File: config.mk
export PLATFORM = ihp-sg13g2
export DESIGN_NAME = branch_outcome_predictor
export DESIGN_NICKNAME = d
export VERILOG_FILES = /design/src/rtl/branch_outcome_predictor_pkg.sv /design/src/rtl/branch_outcome_predictor_sat_counter2.sv /design/src/rtl/branch_outcome_predictor.sv
export SDC_FILE = /design/constraint.sdc
export NUM_CORES = 1
export LEC_CHECK = 0
export BUFFER_PORTS_ARGS = -buffer_cell sg13g2_buf_4
export CAP_MARGIN = 20
export CORE_MARGIN = 20
export CORE_UTILIZATION = 44
export DETAILED_ROUTE_END_ITERATION = 16
export PLACE_DENSITY_LB_ADDON = 0.25
export SYNTH_ARGS = -nofsm -noshare
export SYNTH_HDL_FRONTEND = slang
export SYNTH_SLANG_ARGS = --single-unit
File: constraint.sdc
create_clock -name clk -period 1.7 [get_ports clk]
set_input_delay 0.425 -clock clk [delete_from_list [all_inputs] [get_ports clk]]
set_output_delay 0.425 -clock clk [all_outputs]
set_load 0.1 [all_outputs]
File: src/rtl/branch_outcome_predictor_pkg.sv
// Shared definitions for the gshare branch predictor: counter encodings,
// reset state and default geometry.
package branch_outcome_predictor_pkg;

    typedef enum logic [1:0] {
        SNT = 2'b00,
        WNT = 2'b01,
        WT  = 2'b10,
        ST  = 2'b11
    } ctr_e;

    localparam logic [1:0] CTR_RESET      = WNT;
    localparam int         DEF_INDEX_BITS = 6;
    localparam int         DEF_HIST_BITS  = 6;

    // Direction encoded by a counter: the MSB separates the taken half.
    function automatic logic ctr_taken(input logic [1:0] ctr);
        return ctr[1];
    endfunction

endpackage

File: src/rtl/branch_outcome_predictor_sat_counter2.sv
// Combinational next-state function of a 2-bit saturating direction counter.
module sat_counter2
    import branch_outcome_predictor_pkg::*;
(
    input  logic [1:0] cur,
    input  logic       taken,
    output logic [1:0] nxt
);

    always_comb begin
        nxt = cur;
        if (taken) begin
            if (cur != ST) begin
                nxt = cur + 2'd1;
            end
        end else begin
            if (cur != SNT) begin
                nxt = cur - 2'd1;
            end
        end
    end

endmodule

File: src/rtl/branch_outcome_predictor.sv
// gshare direction predictor: registered prediction to fetch, training and
// mispredict detection from EX, saturating performance statistics.
module branch_outcome_predictor
    import branch_outcome_predictor_pkg::*;
#(
    parameter int INDEX_BITS = DEF_INDEX_BITS,
    parameter int HIST_BITS  = DEF_HIST_BITS,
    parameter int STAT_BITS  = 32
) (
    input  logic                  clk,
    input  logic                  rst_n,
    input  logic                  pred_req,
    input  logic [31:0]           pred_pc,
    output logic                  pred_valid,
    output logic                  pred_taken,
    output logic [INDEX_BITS-1:0] pred_index,
    input  logic                  resolve_valid,
    input  logic [INDEX_BITS-1:0] resolve_index,
    input  logic                  resolve_taken,
    input  logic                  resolve_pred,
    input  logic                  flush,
    output logic                  mispredict,
    output logic [STAT_BITS-1:0]  stat_branches,
    output logic [STAT_BITS-1:0]  stat_mispredicts
);

    localparam int ENTRIES = 1 << INDEX_BITS;

    logic [1:0]            table_q [ENTRIES];
    logic [INDEX_BITS-1:0] ghr_ext;
    logic [INDEX_BITS-1:0] pred_idx;
    logic [1:0]            upd_cur;
    logic [1:0]            upd_nxt;
    logic [1:0]            pred_ctr;
    logic                  is_mispredict;

    logic                  pred_valid_q, pred_valid_d;
    logic                  pred_taken_q, pred_taken_d;
    logic [INDEX_BITS-1:0] pred_index_q, pred_index_d;
    logic                  mispredict_q, mispredict_d;
    logic [STAT_BITS-1:0]  stat_br_q, stat_br_d;
    logic [STAT_BITS-1:0]  stat_mp_q, stat_mp_d;

    logic unused_pc_bits;
    assign unused_pc_bits = ^{pred_pc[31:INDEX_BITS+2], pred_pc[1:0]};

    // Global history; with no history bits the index degenerates to bimodal.
    generate
        if (HIST_BITS == 0) begin : g_no_ghr
            assign ghr_ext = '0;
        end else begin : g_ghr
            logic [HIST_BITS-1:0] ghr_q;
            logic [HIST_BITS-1:0] ghr_d;

            if (HIST_BITS == 1) begin : g_one
                assign ghr_d = resolve_valid ? resolve_taken : ghr_q;
            end else begin : g_shift
                assign ghr_d = resolve_valid ? {ghr_q[HIST_BITS-2:0], resolve_taken} : ghr_q;
            end

            always_ff @(posedge clk or negedge rst_n) begin
                if (!rst_n) begin
                    ghr_q <= '0;
                end else begin
                    ghr_q <= ghr_d;
                end
            end

            assign ghr_ext = INDEX_BITS'(ghr_q);
        end
    endgenerate

    assign pred_idx = pred_pc[INDEX_BITS+1:2] ^ ghr_ext;
    assign upd_cur  = table_q[resolve_index];

    sat_counter2 u_sat (
        .cur   (upd_cur),
        .taken (resolve_taken),
        .nxt   (upd_nxt)
    );

    // Same-edge collision: the prediction sees the counter after training.
    always_comb begin
        pred_ctr = table_q[pred_idx];
        if (resolve_valid && (resolve_index == pred_idx)) begin
            pred_ctr = upd_nxt;
        end
    end

    genvar gi;
    generate
        for (gi = 0; gi < ENTRIES; gi++) begin : g_entry
            always_ff @(posedge clk or negedge rst_n) begin
                if (!rst_n) begin
                    table_q[gi] <= CTR_RESET;
                end else if (resolve_valid && (resolve_index == INDEX_BITS'(gi))) begin
                    table_q[gi] <= upd_nxt;
                end
            end
        end
    endgenerate

    assign is_mispredict = resolve_valid && (resolve_taken != resolve_pred);

    always_comb begin
        pred_valid_d = pred_req && !flush;
        pred_taken_d = pred_taken_q;
        pred_index_d = pred_index_q;
        if (pred_req && !flush) begin
            pred_taken_d = ctr_taken(pred_ctr);
            pred_index_d = pred_idx;
        end
    end

    always_comb begin
        mispredict_d = is_mispredict;
        stat_br_d    = stat_br_q;
        stat_mp_d    = stat_mp_q;
        if (resolve_valid && (stat_br_q != '1)) begin
            stat_br_d = stat_br_q + STAT_BITS'(1);
        end
        if (is_mispredict && (stat_mp_q != '1)) begin
            stat_mp_d = stat_mp_q + STAT_BITS'(1);
        end
    end

    always_ff @(posedge clk or negedge rst_n) begin
        if (!rst_n) begin
            pred_valid_q <= 1'b0;
            pred_taken_q <= 1'b0;
            pred_index_q <= '0;
            mispredict_q <= 1'b0;
            stat_br_q    <= '0;
            stat_mp_q    <= '0;
        end else begin
            pred_valid_q <= pred_valid_d;
            pred_taken_q <= pred_taken_d;
            pred_index_q <= pred_index_d;
            mispredict_q <= mispredict_d;
            stat_br_q    <= stat_br_d;
            stat_mp_q    <= stat_mp_d;
        end
    end

    assign pred_valid       = pred_valid_q;
    assign pred_taken       = pred_taken_q;
    assign pred_index       = pred_index_q;
    assign mispredict       = mispredict_q;
    assign stat_branches    = stat_br_q;
    assign stat_mispredicts = stat_mp_q;

endmodule

File: ihp-sg13g2_excerpts/config.mk
# From ihp-sg13g2/config.mk (excerpt)
# A value set with ?= is a default, which the design's own settings replace.
export DONT_USE_CELLS += \
sg13g2_lgcp_1 \
sg13g2_sighold \
sg13g2_slgcp_1 \
sg13g2_dfrbp_2
export IO_PLACER_V ?= Metal2
export IO_PLACER_H ?= Metal3
export MIN_ROUTING_LAYER    ?= Metal2
export MAX_ROUTING_LAYER    ?= Metal5
File: ihp-sg13g2_excerpts/tech.lef
# From ihp-sg13g2/lef/sg13g2_tech.lef (excerpt)
LAYER Metal1
  TYPE ROUTING ;
  DIRECTION HORIZONTAL ;
  PITCH 0.42 ;
  WIDTH 0.16 ;
END Metal1
LAYER Metal2
  TYPE ROUTING ;
  DIRECTION VERTICAL ;
  PITCH 0.48 ;
  WIDTH 0.20 ;
END Metal2
LAYER Metal3
  TYPE ROUTING ;
  DIRECTION HORIZONTAL ;
  PITCH 0.42 ;
  WIDTH 0.20 ;
END Metal3
LAYER Metal4
  TYPE ROUTING ;
  DIRECTION VERTICAL ;
  PITCH 0.48 ;
  WIDTH 0.20 ;
END Metal4
LAYER Metal5
  TYPE ROUTING ;
  DIRECTION HORIZONTAL ;
  PITCH 0.42 ;
  WIDTH 0.20 ;
END Metal5
# From ihp-sg13g2/lef/sg13g2_stdcell.lef (excerpt)
SITE CoreSite
  CLASS CORE ;
  SIZE 0.48 BY 3.78 ;
END CoreSite
File: ihp-sg13g2_excerpts/setRC.tcl
# From ihp-sg13g2/setRC.tcl (excerpt)
# Resistance in kohm and capacitance in pF, per um of wire. Final timing uses extracted values instead.
set_layer_rc -layer Metal2 -resistance 2.53519E-03 -capacitance 1.69121E-04
set_layer_rc -layer Metal3 -resistance 1.54329E-03 -capacitance 1.82832E-04
set_layer_rc -layer Metal4 -resistance 6.31424E-04 -capacitance 1.66454E-04
set_layer_rc -layer Metal5 -resistance 6.84051E-04 -capacitance 8.57431E-05
set_wire_rc -signal -resistance 2.07259E-03 -capacitance 1.73072E-04
set_wire_rc -clock -resistance 2.48603E-03 -capacitance 1.44812E-04
File: ihp-sg13g2_excerpts/cells.lib
/* Excerpt of the cell library that the flow read, with its values unchanged. Cells: for some kinds
   of gate, the type with the most instances after synthesis of the first run. Some cells of the
   worst setup path after layout of the first run are included. Some of that path's arcs have their
   delay table, with only the index points near the path's slews and loads. Where several tables fit
   an arc's edges, the slowest sets its delay; tables that set no delay on this path are left out.
   Everything else is left out. */
/* ihp-sg13g2/lib/sg13g2_stdcell_typ_1p20V_25C.lib */
library (sg13g2_stdcell_typ_1p20V_25C) {
  delay_model : table_lookup;
  capacitive_load_unit (1,pf);
  leakage_power_unit : "1pW";
  time_unit : "1ns";
  voltage_unit : "1V";
  nom_temperature : 25;
  nom_voltage : 1.2;
  operating_conditions (sg13g2_stdcell_typ_1p20V_25C) {
    process : 1;
    temperature : 25;
    voltage : 1.2;
  }
  lu_table_template (TIMING_DELAY_7x7ds1) {
    variable_1 : input_net_transition;
    variable_2 : total_output_net_capacitance;
  }
  cell (sg13g2_a21oi_2) {
    area : 14.5152;
    pin (Y) {
      direction : "output";
      function : "!((A1*A2)+B1)";
      max_capacitance : 0.6;
      timing () {
        related_pin : "A1";
        timing_sense : negative_unate;
        timing_type : combinational;
        cell_rise (TIMING_DELAY_7x7ds1) {
          index_1 ("0.0186, 0.0966, 0.174");
          index_2 ("0.001, 0.0468");
          values ( \
            "0.0426892, 0.17852", \
            "0.0672979, 0.210893", \
            "0.0802396, 0.238021" \
          );
        }
      }
    }
    pin (A1) {
      direction : "input";
      capacitance : 0.00581304;
    }
    pin (A2) {
      direction : "input";
      capacitance : 0.00608028;
    }
    pin (B1) {
      direction : "input";
      capacitance : 0.00564011;
    }
  }
  cell (sg13g2_buf_16) {
    area : 45.36;
    pin (X) {
      direction : "output";
      function : "A";
      max_capacitance : 4.8;
      timing () {
        related_pin : "A";
        timing_sense : positive_unate;
        timing_type : combinational;
        cell_rise (TIMING_DELAY_7x7ds1) {
          index_1 ("0.0186, 0.0966");
          index_2 ("0.001, 0.3744");
          values ( \
            "0.0559696, 0.129942", \
            "0.09361, 0.168776" \
          );
        }
      }
    }
    pin (A) {
      direction : "input";
      capacitance : 0.0170499;
    }
  }
  cell (sg13g2_dfrbpq_1) {
    area : 48.9888;
    cell_leakage_power : 510.516;
    pin (Q) {
      direction : "output";
      function : "IQ";
      max_capacitance : 0.3;
    }
    pin (CLK) {
      direction : "input";
      capacitance : 0.00276968;
    }
    pin (D) {
      direction : "input";
      capacitance : 0.00141962;
    }
    pin (RESET_B) {
      direction : "input";
      capacitance : 0.00508666;
    }
    ff (IQ,IQN) {
      clear : "RESET_B'";
      clocked_on : "CLK";
      next_state : "D";
    }
  }
  cell (sg13g2_mux2_1) {
    area : 18.144;
    cell_leakage_power : 246.339;
    pin (X) {
      direction : "output";
      function : "(!S*A0)+(S*A1)";
      max_capacitance : 0.3;
    }
    pin (A0) {
      direction : "input";
      capacitance : 0.00278055;
    }
    pin (A1) {
      direction : "input";
      capacitance : 0.00288461;
    }
    pin (S) {
      direction : "input";
      capacitance : 0.00505031;
    }
  }
  cell (sg13g2_mux4_1) {
    area : 38.1024;
    pin (X) {
      direction : "output";
      function : "(A0*(!S0*!S1))+(A1*(S0*!S1))+(A2*(!S0*S1))+(A3*(S0*S1))";
      max_capacitance : 0.3;
      timing () {
        related_pin : "S0";
        timing_sense : negative_unate;
        timing_type : combinational;
        when : "(A2 * !A3 * S1)";
        cell_fall (TIMING_DELAY_7x7ds1) {
          index_1 ("0.0186, 0.0966");
          index_2 ("0.001, 0.0234, 0.039");
          values ( \
            "0.194835, 0.275779, 0.316005", \
            "0.234428, 0.315231, 0.355565" \
          );
        }
      }
    }
    pin (A0) {
      direction : "input";
      capacitance : 0.0027824;
    }
    pin (A1) {
      direction : "input";
      capacitance : 0.00275974;
    }
    pin (A2) {
      direction : "input";
      capacitance : 0.00278105;
    }
    pin (A3) {
      direction : "input";
      capacitance : 0.00284281;
    }
    pin (S0) {
      direction : "input";
      capacitance : 0.00824878;
    }
    pin (S1) {
      direction : "input";
      capacitance : 0.00501805;
    }
  }
  cell (sg13g2_nand2_1) {
    area : 7.2576;
    cell_leakage_power : 81.2456;
    pin (Y) {
      direction : "output";
      function : "!(A*B)";
      max_capacitance : 0.3;
    }
    pin (A) {
      direction : "input";
      capacitance : 0.00288593;
    }
    pin (B) {
      direction : "input";
      capacitance : 0.00297812;
    }
  }
  cell (sg13g2_nand2b_2) {
    area : 14.5152;
    pin (Y) {
      direction : "output";
      function : "!(!A_N*B)";
      max_capacitance : 0.6;
      timing () {
        related_pin : "B";
        timing_sense : negative_unate;
        timing_type : combinational;
        cell_fall (TIMING_DELAY_7x7ds1) {
          index_1 ("0.0186, 0.0966");
          index_2 ("0.001, 0.0468");
          values ( \
            "0.0274965, 0.129096", \
            "0.0485484, 0.170376" \
          );
        }
      }
    }
    pin (A_N) {
      direction : "input";
      capacitance : 0.00219968;
    }
    pin (B) {
      direction : "input";
      capacitance : 0.00561566;
    }
  }
  cell (sg13g2_nor2_1) {
    area : 7.2576;
    cell_leakage_power : 82.9235;
    pin (Y) {
      direction : "output";
      function : "!(A+B)";
      max_capacitance : 0.3;
    }
    pin (A) {
      direction : "input";
      capacitance : 0.00304068;
    }
    pin (B) {
      direction : "input";
      capacitance : 0.00291906;
    }
  }
  cell (sg13g2_nor4_2) {
    area : 21.7728;
    pin (Y) {
      direction : "output";
      function : "!(A+B+C+D)";
      max_capacitance : 0.6;
      timing () {
        related_pin : "B";
        timing_sense : negative_unate;
        timing_type : combinational;
        cell_rise (TIMING_DELAY_7x7ds1) {
          index_1 ("0.0186, 0.0966, 0.174");
          index_2 ("0.001, 0.0468, 0.078");
          values ( \
            "0.106402, 0.381209, 0.565723", \
            "0.131772, 0.407908, 0.592791", \
            "0.148284, 0.429142, 0.614416" \
          );
        }
      }
    }
    pin (A) {
      direction : "input";
      capacitance : 0.00575888;
    }
    pin (B) {
      direction : "input";
      capacitance : 0.00571716;
    }
    pin (C) {
      direction : "input";
      capacitance : 0.00567206;
    }
    pin (D) {
      direction : "input";
      capacitance : 0.00553397;
    }
  }
}
==> After elaboration in Yosys (flattened, before gate mapping) <==
Cells that the tools add are included.
{ "totals": {"elab_cells": 230, "inputBits": 45, "out_inout_bits": 73, "ff_bits": 207} }
{ "op_classes": {"add_sub_neg": 4, "n_reduce_logical": 72, "n_eq_ne": 68, "bitwise": 3, "n_mux": 10, "order_cmp": 2} }
{ "ops": {"columns": ["cell", "n"], "rows": [
  ["$eq A6 B6 Y1 const B", 32],
  ["$eq A6 B5 Y1 const B", 16],
  ["$logic_and A1 B1 Y1", 69],
  ["$add A32 B1 Y32 const B", 2],
  ["$ne A32 B32 Y1 const B", 2],
  ["$eq A6 B4 Y1 const B", 8],
  ["$bmux W2 S6", 2],
  ["$eq A6 B3 Y1 const B", 4],
  ["$mux W2", 8],
  ["$ge A7 B7 Y1 const B", 2],
  ["$not A6 Y7", 2],
  ["$eq A6 B2 Y1 const B", 2],
  ["$eq A6 B1 Y1 const B", 1],
  ["$eq A6 B6 Y1", 1],
  ["$logic_not A6 Y1", 1],
  ["$xor A6 B6 Y6", 1],
  ["$add A2 B1 Y2 const B", 1],
  ["$ne A2 B2 Y1 const B", 1],
  ["$reduce_bool A2 Y1", 1],
  ["$sub A2 B1 Y2 const B", 1],
  ["$logic_not A1 Y1", 1],
  ["$ne A1 B1 Y1", 1]
]} }

==> Longest topological paths before layout <==
Gate-level depths: netlist of the first run.
{ "logic_depth": {"depth_word": 8, "ltp_mapped": 11, "depth_no_buf": 7} }

==> By module <==
A second synthesis of the first run with hierarchy kept.
{ "unflattened": {"cells_unflattened": 807, "area_unflattened_um2": 18826.1} }
{ "by_module_without_submodules": {"columns": ["module", "cells_per_inst", "n_inst", "area_per_inst_um2", "seq_area_each_um2"], "rows": [
  ["branch_outcome_predictor", 801, 1, 18771.7, 10140.7],
  ["sat_counter2", 6, 1, 54.4, 0.0]
]} }

==> Worst setup path before layout of the first run <==
OpenSTA, ideal clock, no wires.
{ "synth_path": {"path_kind": "reg-to-reg", "startpoint": "register stat_br_q[21], in the netlist stat_branches[21]", "endpoint": "register stat_br_q[12], in the netlist stat_branches[12]", "path_buffers": 1, "stages_incl_launch_ff": 9, "required_time_ps": 1560, "arrival_ps": 1663, "path_slack_ps": -102, "synth_period_minus_slack_ps": 1802, "setup_ps": 140, "path_cell_list": "dfrbpq_1 > and4_1 > buf_1 > nand2_1 > nor4_1 > a21oi_2 > and4_1 > and3_1 > xor2_1"} }
{ "synth_between": {"elab_chain_len": 2} }
{ "synth_rtl": {"columns": ["element", "line_no", "source"], "rows": [
  ["start: declaration", "branch_outcome_predictor.sv:41", "logic [STAT_BITS-1:0] stat_br_q, stat_br_d;"],
  ["start signal: assignment", "branch_outcome_predictor.sv:140", "stat_br_q <= stat_br_d;"],
  ["$ne A32 B32 Y1", "branch_outcome_predictor.sv:119", "if (resolve_valid && (stat_br_q != '1)) begin"],
  ["$logic_and A1 B1 Y1", "branch_outcome_predictor.sv:119", null]
]} }
Every way passes these cells.
A chain may end at the register's enable or synchronous reset.

==> Worst setup path in the final report of the first run <==
{ "layout_path": {"startpoint": "input resolve_index[0]", "endpoint": "register table_q[87] (netlist bit)"} }
{ "layout_between": {"elab_chain_len": 7, "elab_cells_between_ends": 13, "classes_between": "2 x add/sub; 2 x eq/ne; 6 x mux; 1 x bitwise; 2 x reduce/logical"} }
{ "layout_rtl": {"columns": ["element", "line_no", "source"], "rows": [
  ["start: declaration", "branch_outcome_predictor.sv:18", "input logic [INDEX_BITS-1:0] resolve_index,"],
  ["$not A6 Y7 (implied by the code)", "branch_outcome_predictor.sv:74", "assign upd_cur = table_q[resolve_index];"],
  ["$bmux W2 S6", "branch_outcome_predictor.sv:74", null],
  ["$mux W2 (implied by the code) (2 in series)", "branch_outcome_predictor.sv:74", null],
  ["$sub A2 B1 Y2 (tied with other cells)", "branch_outcome_predictor_sat_counter2.sv:18", "nxt = cur - 2'd1;"],
  ["$mux W2 (on tied branches)", "branch_outcome_predictor_sat_counter2.sv:17, branch_outcome_predictor_sat_counter2.sv:13", null],
  ["$mux W2", "branch_outcome_predictor_sat_counter2.sv:12", "if (taken) begin"],
  ["end signal: indexed assignment", "branch_outcome_predictor.sv:97", "table_q[gi] <= upd_nxt;"],
  ["end: declaration", "branch_outcome_predictor.sv:29", "logic [1:0] table_q [ENTRIES];"]
]} }
Parallel ways exist; a longest one is shown, timed or not. The select of a mux whose other input is x is not followed.

==> The excerpt's cells in the synthesized netlist of the first run <==
{ "synth_cell_usage": {"columns": ["lib_cell", "n", "total_area_um2"], "rows": [
  ["dfrbpq_1", 207, 10140.7],
  ["mux2_1", 136, 2467.6],
  ["nor2_1", 78, 566.1],
  ["mux4_1", 52, 1981.3],
  ["nand2_1", 51, 370.1],
  ["buf_16", 10, 453.6],
  ["nor4_2", 4, 87.1],
  ["a21oi_2", 2, 29.0],
  ["nand2b_2", 1, 14.5],
  ["types not in the excerpt (29)", 249, 2951.3],
  ["total", 790, 19061.4]
]} }

==> Slew, load and delay along the final worst setup path of the first run <==
Extracted parasitics: loads include the wires, and delays are computed at the effective capacitance, not at the whole load.
{ "layout_launch": {"path_kind": "input-to-reg", "input_arrival_ns": 0.4250} }
{ "layout_path_arcs": {"columns": ["lib_cell", "pins", "edge_in_out", "wire_delay_in_ns", "input_slew_ns", "load_cap_pF", "arc_delay_ns", "out_arrival_ns"], "rows": [
  ["buf_16", "A -> X", "rise -> rise", 0.0004, 0.0008, 0.0666, 0.0599, 0.4854],
  ["buf_16", "A -> X", "rise -> rise", 0.0008, 0.0287, 0.0913, 0.0776, 0.5638],
  ["buf_16", "A -> X", "rise -> rise", 0.0022, 0.0357, 0.0508, 0.0739, 0.6400],
  ["mux4_1", "S0 -> X", "rise -> fall", 0.0006, 0.0266, 0.0079, 0.2237, 0.8644],
  ["a22oi_1", "B2 -> Y", "fall -> rise", 0.0001, 0.0516, 0.0151, 0.1459, 1.0103],
  ["a21oi_2", "A2 -> Y", "rise -> fall", 0.0003, 0.1599, 0.0092, 0.1046, 1.1152],
  ["nor4_2", "B -> Y", "fall -> rise", 0.0001, 0.0604, 0.0166, 0.2137, 1.3291],
  ["buf_1", "A -> X", "rise -> rise", 0.0002, 0.1948, 0.0097, 0.1338, 1.4630],
  ["nand2b_2", "B -> Y", "rise -> fall", 0.0001, 0.0526, 0.0098, 0.0578, 1.5209],
  ["a21oi_2", "A1 -> Y", "fall -> rise", 0.0001, 0.0458, 0.0207, 0.1107, 1.6317],
  ["buf_8", "A -> X", "rise -> rise", 0.0001, 0.1106, 0.1119, 0.1405, 1.7723],
  ["buf_16", "A -> X", "rise -> rise", 0.0034, 0.0699, 0.0362, 0.0877, 1.8635],
  ["mux2_1", "A1 -> X", "rise -> rise", 0.0003, 0.0250, 0.0047, 0.0886, 1.9524]
]} }
{ "layout_capture": {"arrival_ns": 1.9524, "required_time_ns": 1.8776, "path_slack_ns": -0.0748} }

==> results of run 1 <==
metrics by stage:
| stage | total power [mW] | cell area [sq um] | setup slack [ns] | hold slack (ns) |
|---|---|---|---|---|
| after floorplan | 10.3 | 19300 | -0.0593 | 0.272 |
| after detailed placement | 10.9 | 21100 | -0.600 | 0.277 |
| after global placement | 10.9 | 21100 | -0.481 | 0.280 |
| final | 15.1 | 23200 | -0.0748 | 0.281 |
| after global routing | 15.6 | 23200 | -0.116 | 0.298 |
| after CTS | 15.2 | 23100 | -0.0289 | 0.284 |
layer usage:
| layer | vias to the layer above | wire [um] | global-route usage (%) | part of all wire [%] |
|---|---|---|---|---|
| Metal5 | - | 60 | 0 | 0.17 |
| Metal4 | 2 | 417 | 0 | 1.2 |
| Metal3 | 75 | 16500 | 12.7 | 47 |
| Metal2 | 2998 | 17800 | 17.5 | 51 |
| Metal1 | 3537 | - | - | - |
registers in the layout, summed over array words and instances (netlist names):
name / cells
pred_index: 6
mispredict: 1
table_q: 128
pred_valid: 1
pred_taken: 1
stat_mispredicts: 32
stat_branches: 32
g_ghr.ghr_q: 6
synthesized netlist by cell type (2+ instances only):
cell	count	area [sq um]
buf_2	9	81.6
a21oi_2	2	29.0
or2_1	6	54.4
a22oi_1	18	195
o21ai_1	6	54.4
nor2b_1	8	72.6
xor2_1	26	377
nor3_1	4	36.3
and2_1	10	90.7
inv_1	7	38.1
a21oi_1	12	109
nor4_1	4	43.5
mux2_1	136	2470
and4_2	2	32.7
nand2_2	3	32.7
dfrbpq_1	207	10100
mux4_1	52	1980
nor4_2	4	87.1
nand4_1	13	142
buf_1	15	109
nor2_2	2	21.8
xnor2_1	47	682
nor3_2	5	81.6
nor2_1	78	566
buf_16	10	454
a21o_1	3	38.1
nand3_1	20	181
nand2_1	51	370
buf_8	10	236
and3_1	4	50.8
buf_4	4	58.1
nand2b_1	4	36.3
and4_1	3	43.5
where the power goes:
group	switching [mW]	total, mW	internal, mW
combinational	1.52	3.03	1.51
sequential	0.402	8.13	7.72
clock	1.37	3.97	2.59
repair_timing:
action                                  CTS  global route
gates resized for setup                  44             4
endpoints found under the setup margin  126           129
setup buffers                             7             2
pin swaps                                11             2
worst max-delay path, cell delays in order:
cell	delay (ns)
buf_16	0.06
buf_16	0.08
buf_16	0.07
mux4_1	0.22
a22oi_1	0.15
a21oi_2	0.10
nor4_2	0.21
buf_1	0.13
nand2b_2	0.06
a21oi_2	0.11
buf_8	0.14
buf_16	0.09
mux2_1	0.09
worst max path at each step:
stage / cells past startpoint / slack, ns / endpoint / startpoint
3_3_place_gp: 13 / -0.48 / table_q[81] / resolve_index[0]
5_1_grt: 13 / -0.12 / table_q[57] / resolve_index[0]
4_1_cts: 13 / -0.03 / table_q[87] / resolve_index[0]
6_report: 13 / -0.07 / table_q[87] / resolve_index[0]
3_5_place_dp: 13 / -0.60 / table_q[4] / resolve_index[0]
2_1_floorplan: 11 / -0.06 / table_q[0] / resolve_index[0]
final cells by class:
class | count | area (sq um) | area share, %
clock buffer | 33 | 1390 | 5.99
clock inverter | 1 | 5.44 | 0.0235
inverter | 7 | 38.1 | 0.165
multi-input combinational | 528 | 7970 | 34.4
sequential | 207 | 10200 | 44.0
timing repair buffer | 252 | 3560 | 15.4
cell families (layout without fill, tap and decap cells):
kind of cell | Yosys count | count (layout) | synth area share (%)
AOI/OAI and AO/OA | 42 | 42 | 2.31
xor gates and xnor gates | 73 | 73 | 5.56
buffers and inverters | 55 | 293 | 5.12
DFF | 207 | 207 | 53.2
muxes | 188 | 188 | 23.3
and+or+nand+nor | 225 | 225 | 10.5
==> reports/results.txt, run 1 <==
Critical Path Start Type: input port
Crit Path Class: in -> reg
Total CTS buffers: 31
Mapped Area: 19,100 sq um
Placed cells: 986
Largest net degree at the start of global routing: 9
Initial antenna violation count: 0
R2R Path Start: table_q[80]
Routed len/inst: 33.8 um
Least-Margin Pin Slew: 0.382 ns
Final wirelength: 34.8 mm
Most common cell after layout, fill and taps aside: dfrbpq_1
Number of buffers added on ports: 91
Max FO, Critical Path: 8
Tcrit/Tclk final: 104%
Setup slack, reg-to-reg: 0.07 ns
H-tree depth: 2
First drt pass iteration count: 4
Syn-to-layout area delta: 21.5%
Share of cells above drive strength 1: 25.3%
Skew-Pair Late Insertion Delay: 0.31 ns
Hpwl dp: 27.1 mm
Via density: 6.43
Ys Warns: 1
TritonCTS clock tree: done
DRC: 0
Final nets: 1,072
Register area share after synthesis: 53.2%
Gate Count Post-Synth: 790
Hold Crit Start: stat_branches[23]
Tap Count: 0
First-pass GRT wire length: 53.2 mm
Top FF cell, synth: dfrbpq_1
Maximum clock rate: 0.563 GHz
Core footprint: 42,400 sq um
Die H: 248 um
CTS root buf: buf_8
Setup Total Neg Slack: -5.03 ns
Clk sinks: 207
Mapped Avg Cell Area: 24.1 sq um
Depth of the worst hold-timing path: 1
Die area: 61,600 sq um
Site Rows: 54
Final hold violations: 0
GR Overflow Total: 0
Final setup violation count: 119
Hold EP: stat_branches[23]
Max-fanout violation count: 0
Max Cap Violations: 0
Initial DRC count: 248
Starting Density: 44.9%
Hold buffers post-CTS: 0
Path type of the worst min-delay path: reg -> reg
Leakage: 1400 nW
ANT cells: 0
Crit path setup slack, layout: -0.0748 ns
R2R depth: 10
All-layer global routing usage: 7.42%
RePlAce Congestion: 0.537
Clock skew: 0.0136 ns
Count of pins over their slew limit: 0
Worst R2R End: table_q[87]
Final core occ: 54.6%
Worst path required time: 1.88 ns
Max_slew headroom: 84.8%
Power per cell area: 653 nW/um^2
Synth cell types: 38
Syn_nets: 835
RSZ-0062 raised after global routing: yes
Number of synthesized register bits: 207
Arr. time, crit path: 1.95 ns
Total number of vias: 6,612
Ports: 118
Outcome: finished with violations
Minimum clock period: 1.77 ns
Fin cells: 1,028
Critical Path Sink Type: register
Chip width: 248 um
Max Buffers Root-to-Sink: 3
Commonest non-fill, non-tap cells in the layout: 178 x dfrbpq_1, 136 x mux2_1, 97 x buf_4
VDD IR max: 0.00857 V
Remaining antenna violation count: 0
Failing checks: setup timing
Clock-pin slew of the registers on the worst-case setup and hold paths: 0.03 ns
Fill count: 2,170
Vias in the first global route: 7,300
Note: power is estimated with default switching activity, not from simulation.
==> run 2: changes to the inputs <==
PLACE_DENSITY = 0.65   (was not set)
PLACE_DENSITY_LB_ADDON = not set   (was 0.25)
==> run 2 against run 1 <==
The flow still finishes with violations (setup timing); utilization up 0.97 points; first-iteration DRC count fell by 2.4%; clock skew hardly changed; register-to-register slack barely moved; sequential power about the same; largest power group unchanged.
==> reports/results.txt, run 2 (synthesis gave the netlist of run 1 again) <==
Clock-pin slew of the registers on the worst-case setup and hold paths: 0.03 ns
R2R depth: 11
DRC: 0
Tap Count: 0
WL Metal4: 479 um
Skew-Pair Late Insertion Delay: 0.30 ns
Max Buffers Root-to-Sink: 3
Buf+Inv Stages, Crit Path: 7
Count of pins over their slew limit: 0
Most common cell after layout, fill and taps aside: dfrbpq_1
Arr. time, crit path: 1.97 ns
H-tree depth: 2
Maximum clock rate: 0.559 GHz
Number of buffers added on ports: 91
GR Overflow Total: 0
Remaining antenna violation count: 0
Crit Path Class: in -> reg
Failing checks: setup timing
Setup slack, reg-to-reg: 0.08 ns
Max_slew headroom: 76.1%
CTS root buf: buf_8
Final setup violation count: 125
Total CTS buffers: 31
Leakage: 1390 nW
Worst R2R End: table_q[117]
Die H: 248 um
Ports: 118
Hpwl dp: 27.0 mm
First drt pass iteration count: 4
Power per cell area: 649 nW/um^2
Syn-to-layout area delta: 23.7%
Worst path required time: 1.88 ns
First-pass GRT wire length: 53.3 mm
VDD IR max: 0.00838 V
Hold buffers post-CTS: 0
Vias in the first global route: 7,368
Reg with most FFs: table_q
Share of cells above drive strength 1: 26.0%
Outcome: finished with violations
Die area: 61,600 sq um
Placed cells: 993
Initial DRC count: 242
R2R Path Start: table_q[0]
Critical path, cell by cell: buf_16 > buf_16 > buf_16 > mux4_1 > a22oi_1 > a21oi_2 > nor4_2 > buf_2 > nand2b_2 > a21oi_2 > buf_2 > buf_8 > buf_16 > mux2_1
Total number of vias: 6,810
Core footprint: 42,400 sq um
CP max stage cell: mux4_1
Critical Path Start Type: input port
Max-fanout violation count: 0
Max Cap Violations: 0
Largest net degree at the start of global routing: 9
Crit path top cell by count: buf_16
Crit path setup slack, layout: -0.0886 ns
Clock skew: 0.0132 ns
Tcrit/Tclk final: 105%
Max reg flops: 128
DR WL Metal3: 17.3 mm
Stages on the worst setup path: 14
Routed len/inst: 34.0 um
Critical Path Sink: table_q[117]
CP peak stage delay: 0.23 ns
Starting Density: 44.9%
Fin Hold WS: 0.283 ns
Clk sinks: 207
Final wirelength: 35.5 mm
Least-Margin Pin Slew: 0.600 ns
Max layer used: Metal4
WL Metal2: 17.7 mm
Fin cells: 1,044
Final hold violations: 0
Via density: 6.52
Crit path max-delay family: buffers and inverters
Initial antenna violation count: 0
Minimum clock period: 1.79 ns
All-layer global routing usage: 7.49%
Chip width: 248 um
Setup crit start: resolve_index[0]
ANT cells: 0
Commonest non-fill, non-tap cells in the layout: 178 x dfrbpq_1, 136 x mux2_1, 107 x buf_4
Final nets: 1,088
Max FO, Critical Path: 8
RePlAce Congestion: 0.531
RSZ-0062 raised after global routing: yes
TritonCTS clock tree: done
Critical Path Sink Type: register
Site Rows: 54
Path type of the worst min-delay path: reg -> reg
-- run 2: cell types whose count changed in the layout (fill, tap and decap cells not counted), sizes merged --
cell | before | now
buf | 285 | 301
-- run 2: worst reg2reg max path, stage by stage (launching register included) --
cell and delay (ns):
dfrbpq_1 0.19, mux4_1 0.20, a22oi_1 0.16, a21oi_1 0.12
nor4_2 0.18, buf_2 0.13, nand2b_2 0.06, a21oi_2 0.11
buf_2 0.11, buf_8 0.09, buf_16 0.08, mux2_1 0.09
-- run 2: stage by stage --
stage | total power [mW] | util (%) | area [sq um] | setup WS (ns) | setup TNS [ns]
floorplan | 10.3 | - | 19300 | -0.0593 | -6.38
global placement | 10.9 | 50.3 | 21400 | -0.491 | -56.29
detailed placement | 10.9 | 50.3 | 21400 | -0.463 | -53.57
CTS | 15.1 | 54.7 | 23200 | -0.0105 | -0.0627
global route | 15.7 | 55.6 | 23600 | -0.156 | -16.69
finish | 15.3 | 55.6 | 23600 | -0.0886 | -7.11
-- run 2: what timing repair did --
action	4_1_cts	5_1_grt
endpoints found under the setup margin	122	129
pin swaps	9	6
setup buffers	16	2
gates cloned	0	0
gates resized for setup	34	29
-- run 2: worst min path at each step --
stage | from | end | cells after the start
global placement | pred_index[5] | pred_index[5] | 2
finish | stat_branches[6] | stat_branches[6] | 1
floorplan | table_q[31] | table_q[31] | 2
detailed placement | stat_branches[6] | stat_branches[6] | 1
CTS | stat_branches[6] | stat_branches[6] | 1
global route | stat_branches[26] | stat_branches[26] | 1
-- run 2: layout make-up --
class / instances / area [sq um]
Fill cell: 2102 / 18900
Clock inverter: 1 / 5.44
Timing Repair Buffer: 268 / 3980
Clock buffer: 33 / 1390
Inverter: 7 / 38.1
Multi-Input combinational cell: 528 / 7970
Sequential cell: 207 / 10200
-- run 2: where the power goes --
part           switching, mW  internal (mW)  total [mW]
logic                   1.54           1.64        3.18
registers              0.404           7.72        8.13
clock network           1.39           2.59        3.99
total                   3.33           12.0        15.3
-- run 2: per-layer routing --
| metal | vias up | track usage (%) |
|---|---|---|
| Metal4 | 0 | 0.0568 |
| Metal2 | 3152 | 17.1 |
| Metal3 | 101 | 13.1 |
| Metal5 | - | 0 |
| Metal1 | 3557 | - |
==> run 3: changes to the inputs <==
PLACE_DENSITY = 0.62   (was 0.65)
clock period = 2 ns   (was 1.7 ns; I/O delays follow)
==> run 3 against run 2 <==
The flow now finishes without violations; utilization decreased by 3.3 points; hold slack improved by 0.0070 ns; final cell count is 6.0% lower; wire length is 4.5% lower; sequential power shrank 15%; via count decreased by 4.7%; largest power group unchanged.
==> reports/results.txt, run 3 (synthesis gave the netlist of run 1 again) <==
Outcome: complete, no violations
Placed cells: 945
RePlAce Congestion: 0.523
TritonCTS clock tree: done
Starting Density: 44.9%
Commonest non-fill, non-tap cells in the layout: 207 x dfrbpq_1, 136 x mux2_1, 97 x buf_4
First drt pass iteration count: 4
CTS root buf: buf_8
Core footprint: 42,400 sq um
Least-Margin Pin Slew: 0.444 ns
Reg with most FFs: table_q
Max_slew headroom: 82.3%
Max reg flops: 128
Tcrit/Tclk final: 97.3%
Maximum clock rate: 0.514 GHz
Remaining antenna violation count: 0
DRC: 0
Final wirelength: 33.9 mm
Count of pins over their slew limit: 0
Arr. time, crit path: 2.13 ns
Die H: 248 um
GR Overflow Total: 0
First-pass GRT wire length: 52.2 mm
Most common cell after layout, fill and taps aside: dfrbpq_1
Number of buffers added on ports: 91
H-tree depth: 2
Final setup violation count: 0
Initial antenna violation count: 0
Worst R2R End: table_q[66]
Fin Hold WS: 0.290 ns
Chip width: 248 um
Worst path required time: 2.18 ns
Site Rows: 54
Hpwl dp: 26.2 mm
VDD IR max: 0.00500 V
Hold Crit Start: stat_branches[12]
Path type of the worst min-delay path: reg -> reg
All-layer global routing usage: 7.32%
Final hold violations: 0
Power per cell area: 568 nW/um^2
Max Buffers Root-to-Sink: 3
Critical Path Start Type: input port
Leakage: 1440 nW
Vias in the first global route: 7,127
Fin cells: 981
Clock skew: 0.0117 ns
Final nets: 1,025
Hold EP: stat_branches[12]
R2R Path Start: table_q[49]
Max-fanout violation count: 0
Minimum clock period: 1.95 ns
Total CTS buffers: 31
Total number of vias: 6,490
Crit Path Class: in -> reg
RSZ-0062 raised after global routing: no
Depth of the worst hold-timing path: 1
Max FO, Critical Path: 8
Initial DRC count: 249
Fill count: 2,211
Share of cells above drive strength 1: 20.2%
Max Cap Violations: 0
Power, Total: 12.6 mW
Skew-Pair Late Insertion Delay: 0.30 ns
ANT cells: 0
Setup Total Neg Slack: 0 ns
Seq. cell area: 10,100 sq um
Ports: 118
Clock-pin slew of the registers on the worst-case setup and hold paths: 0.03 ns
R2R depth: 10
Die area: 61,600 sq um
Tap Count: 0
Largest net degree at the start of global routing: 9
Multi-input logic area: 7970 sq um
Setup slack, reg-to-reg: 0.34 ns
Via density: 6.62
Syn-to-layout area delta: 16.2%
Setup crit start: resolve_index[0]
Clk sinks: 207
Critical Path Sink Type: register
Routed len/inst: 34.5 um
run 3: cell count changes in the layout (fill, tap and decap cells not counted):
cell | previous run | this run
dfrbpq_1 | 178 | 207
dfrbpq_2 | 29 | 0
buf_16 | 50 | 28
buf_1 | 83 | 64
buf_2 | 34 | 20
buf_4 | 107 | 97
buf_8 | 27 | 29
run 3: area by class of cell:
cell class	instances	share of cell area (%)
clock buffers	33	6.26
clock inverters	1	0.0246
inverters	7	0.172
multi-input cells	528	36.0
flip-flops and latches	207	45.8
repair buffers	205	11.8
run 3: through the flow:
stage,instance area [sq um],setup slack [ns],util (%)
3_3_place_gp,20700,-0.214,48.8
2_1_floorplan,19100,0.161,-
4_1_cts,22100,0.0444,52.1
3_5_place_dp,20700,-0.408,48.8
5_1_grt,22200,0.00549,52.2
6_report,22200,0.0548,52.2
run 3: report_power, final:
group | internal (mW) | switching, mW
sequential | 6.54 | 0.329
combinational | 1.09 | 1.24
clock | 2.21 | 1.17
run 3: routing by layer:
metal   track usage [%]  wire length (um)  vias up
Metal3             12.6             16300       70
Metal4           0.0994               616        0
Metal1                -                 -     3436
Metal5                0                 0        -
Metal2             17.0             17000     2984
run 3: repair_timing:
| item | in CTS | in global routing |
|---|---|---|
| endpoints found under the setup margin | 8 | 61 |
| pin swaps | 2 | 5 |
| resized for setup | 2 | 8 |
| setup buffers | 2 | 0 |
| hold buffers | 0 | 0 |
run 3: how the worst max path moves through the flow:
stage / end / slack, ns / cells past startpoint
after global placement: table_q[81] / -0.21 / 11
final: table_q[66] / 0.05 / 12
after CTS: table_q[5] / 0.04 / 12
after global routing: table_q[81] / 0.005 / 12
after floorplan: table_q[0] / 0.16 / 11
after detailed placement: table_q[70] / -0.41 / 12
run 3: worst max-delay path, stage by stage:
cell and delay [ns]:
buf_4 0.11, buf_8 0.12, mux4_1 0.23, a22oi_1 0.16
a21oi_1 0.14, nor4_2 0.20, a21oi_1 0.11, nor2_2 0.11
buf_8 0.12, buf_8 0.08, buf_2 0.11, mux2_1 0.11
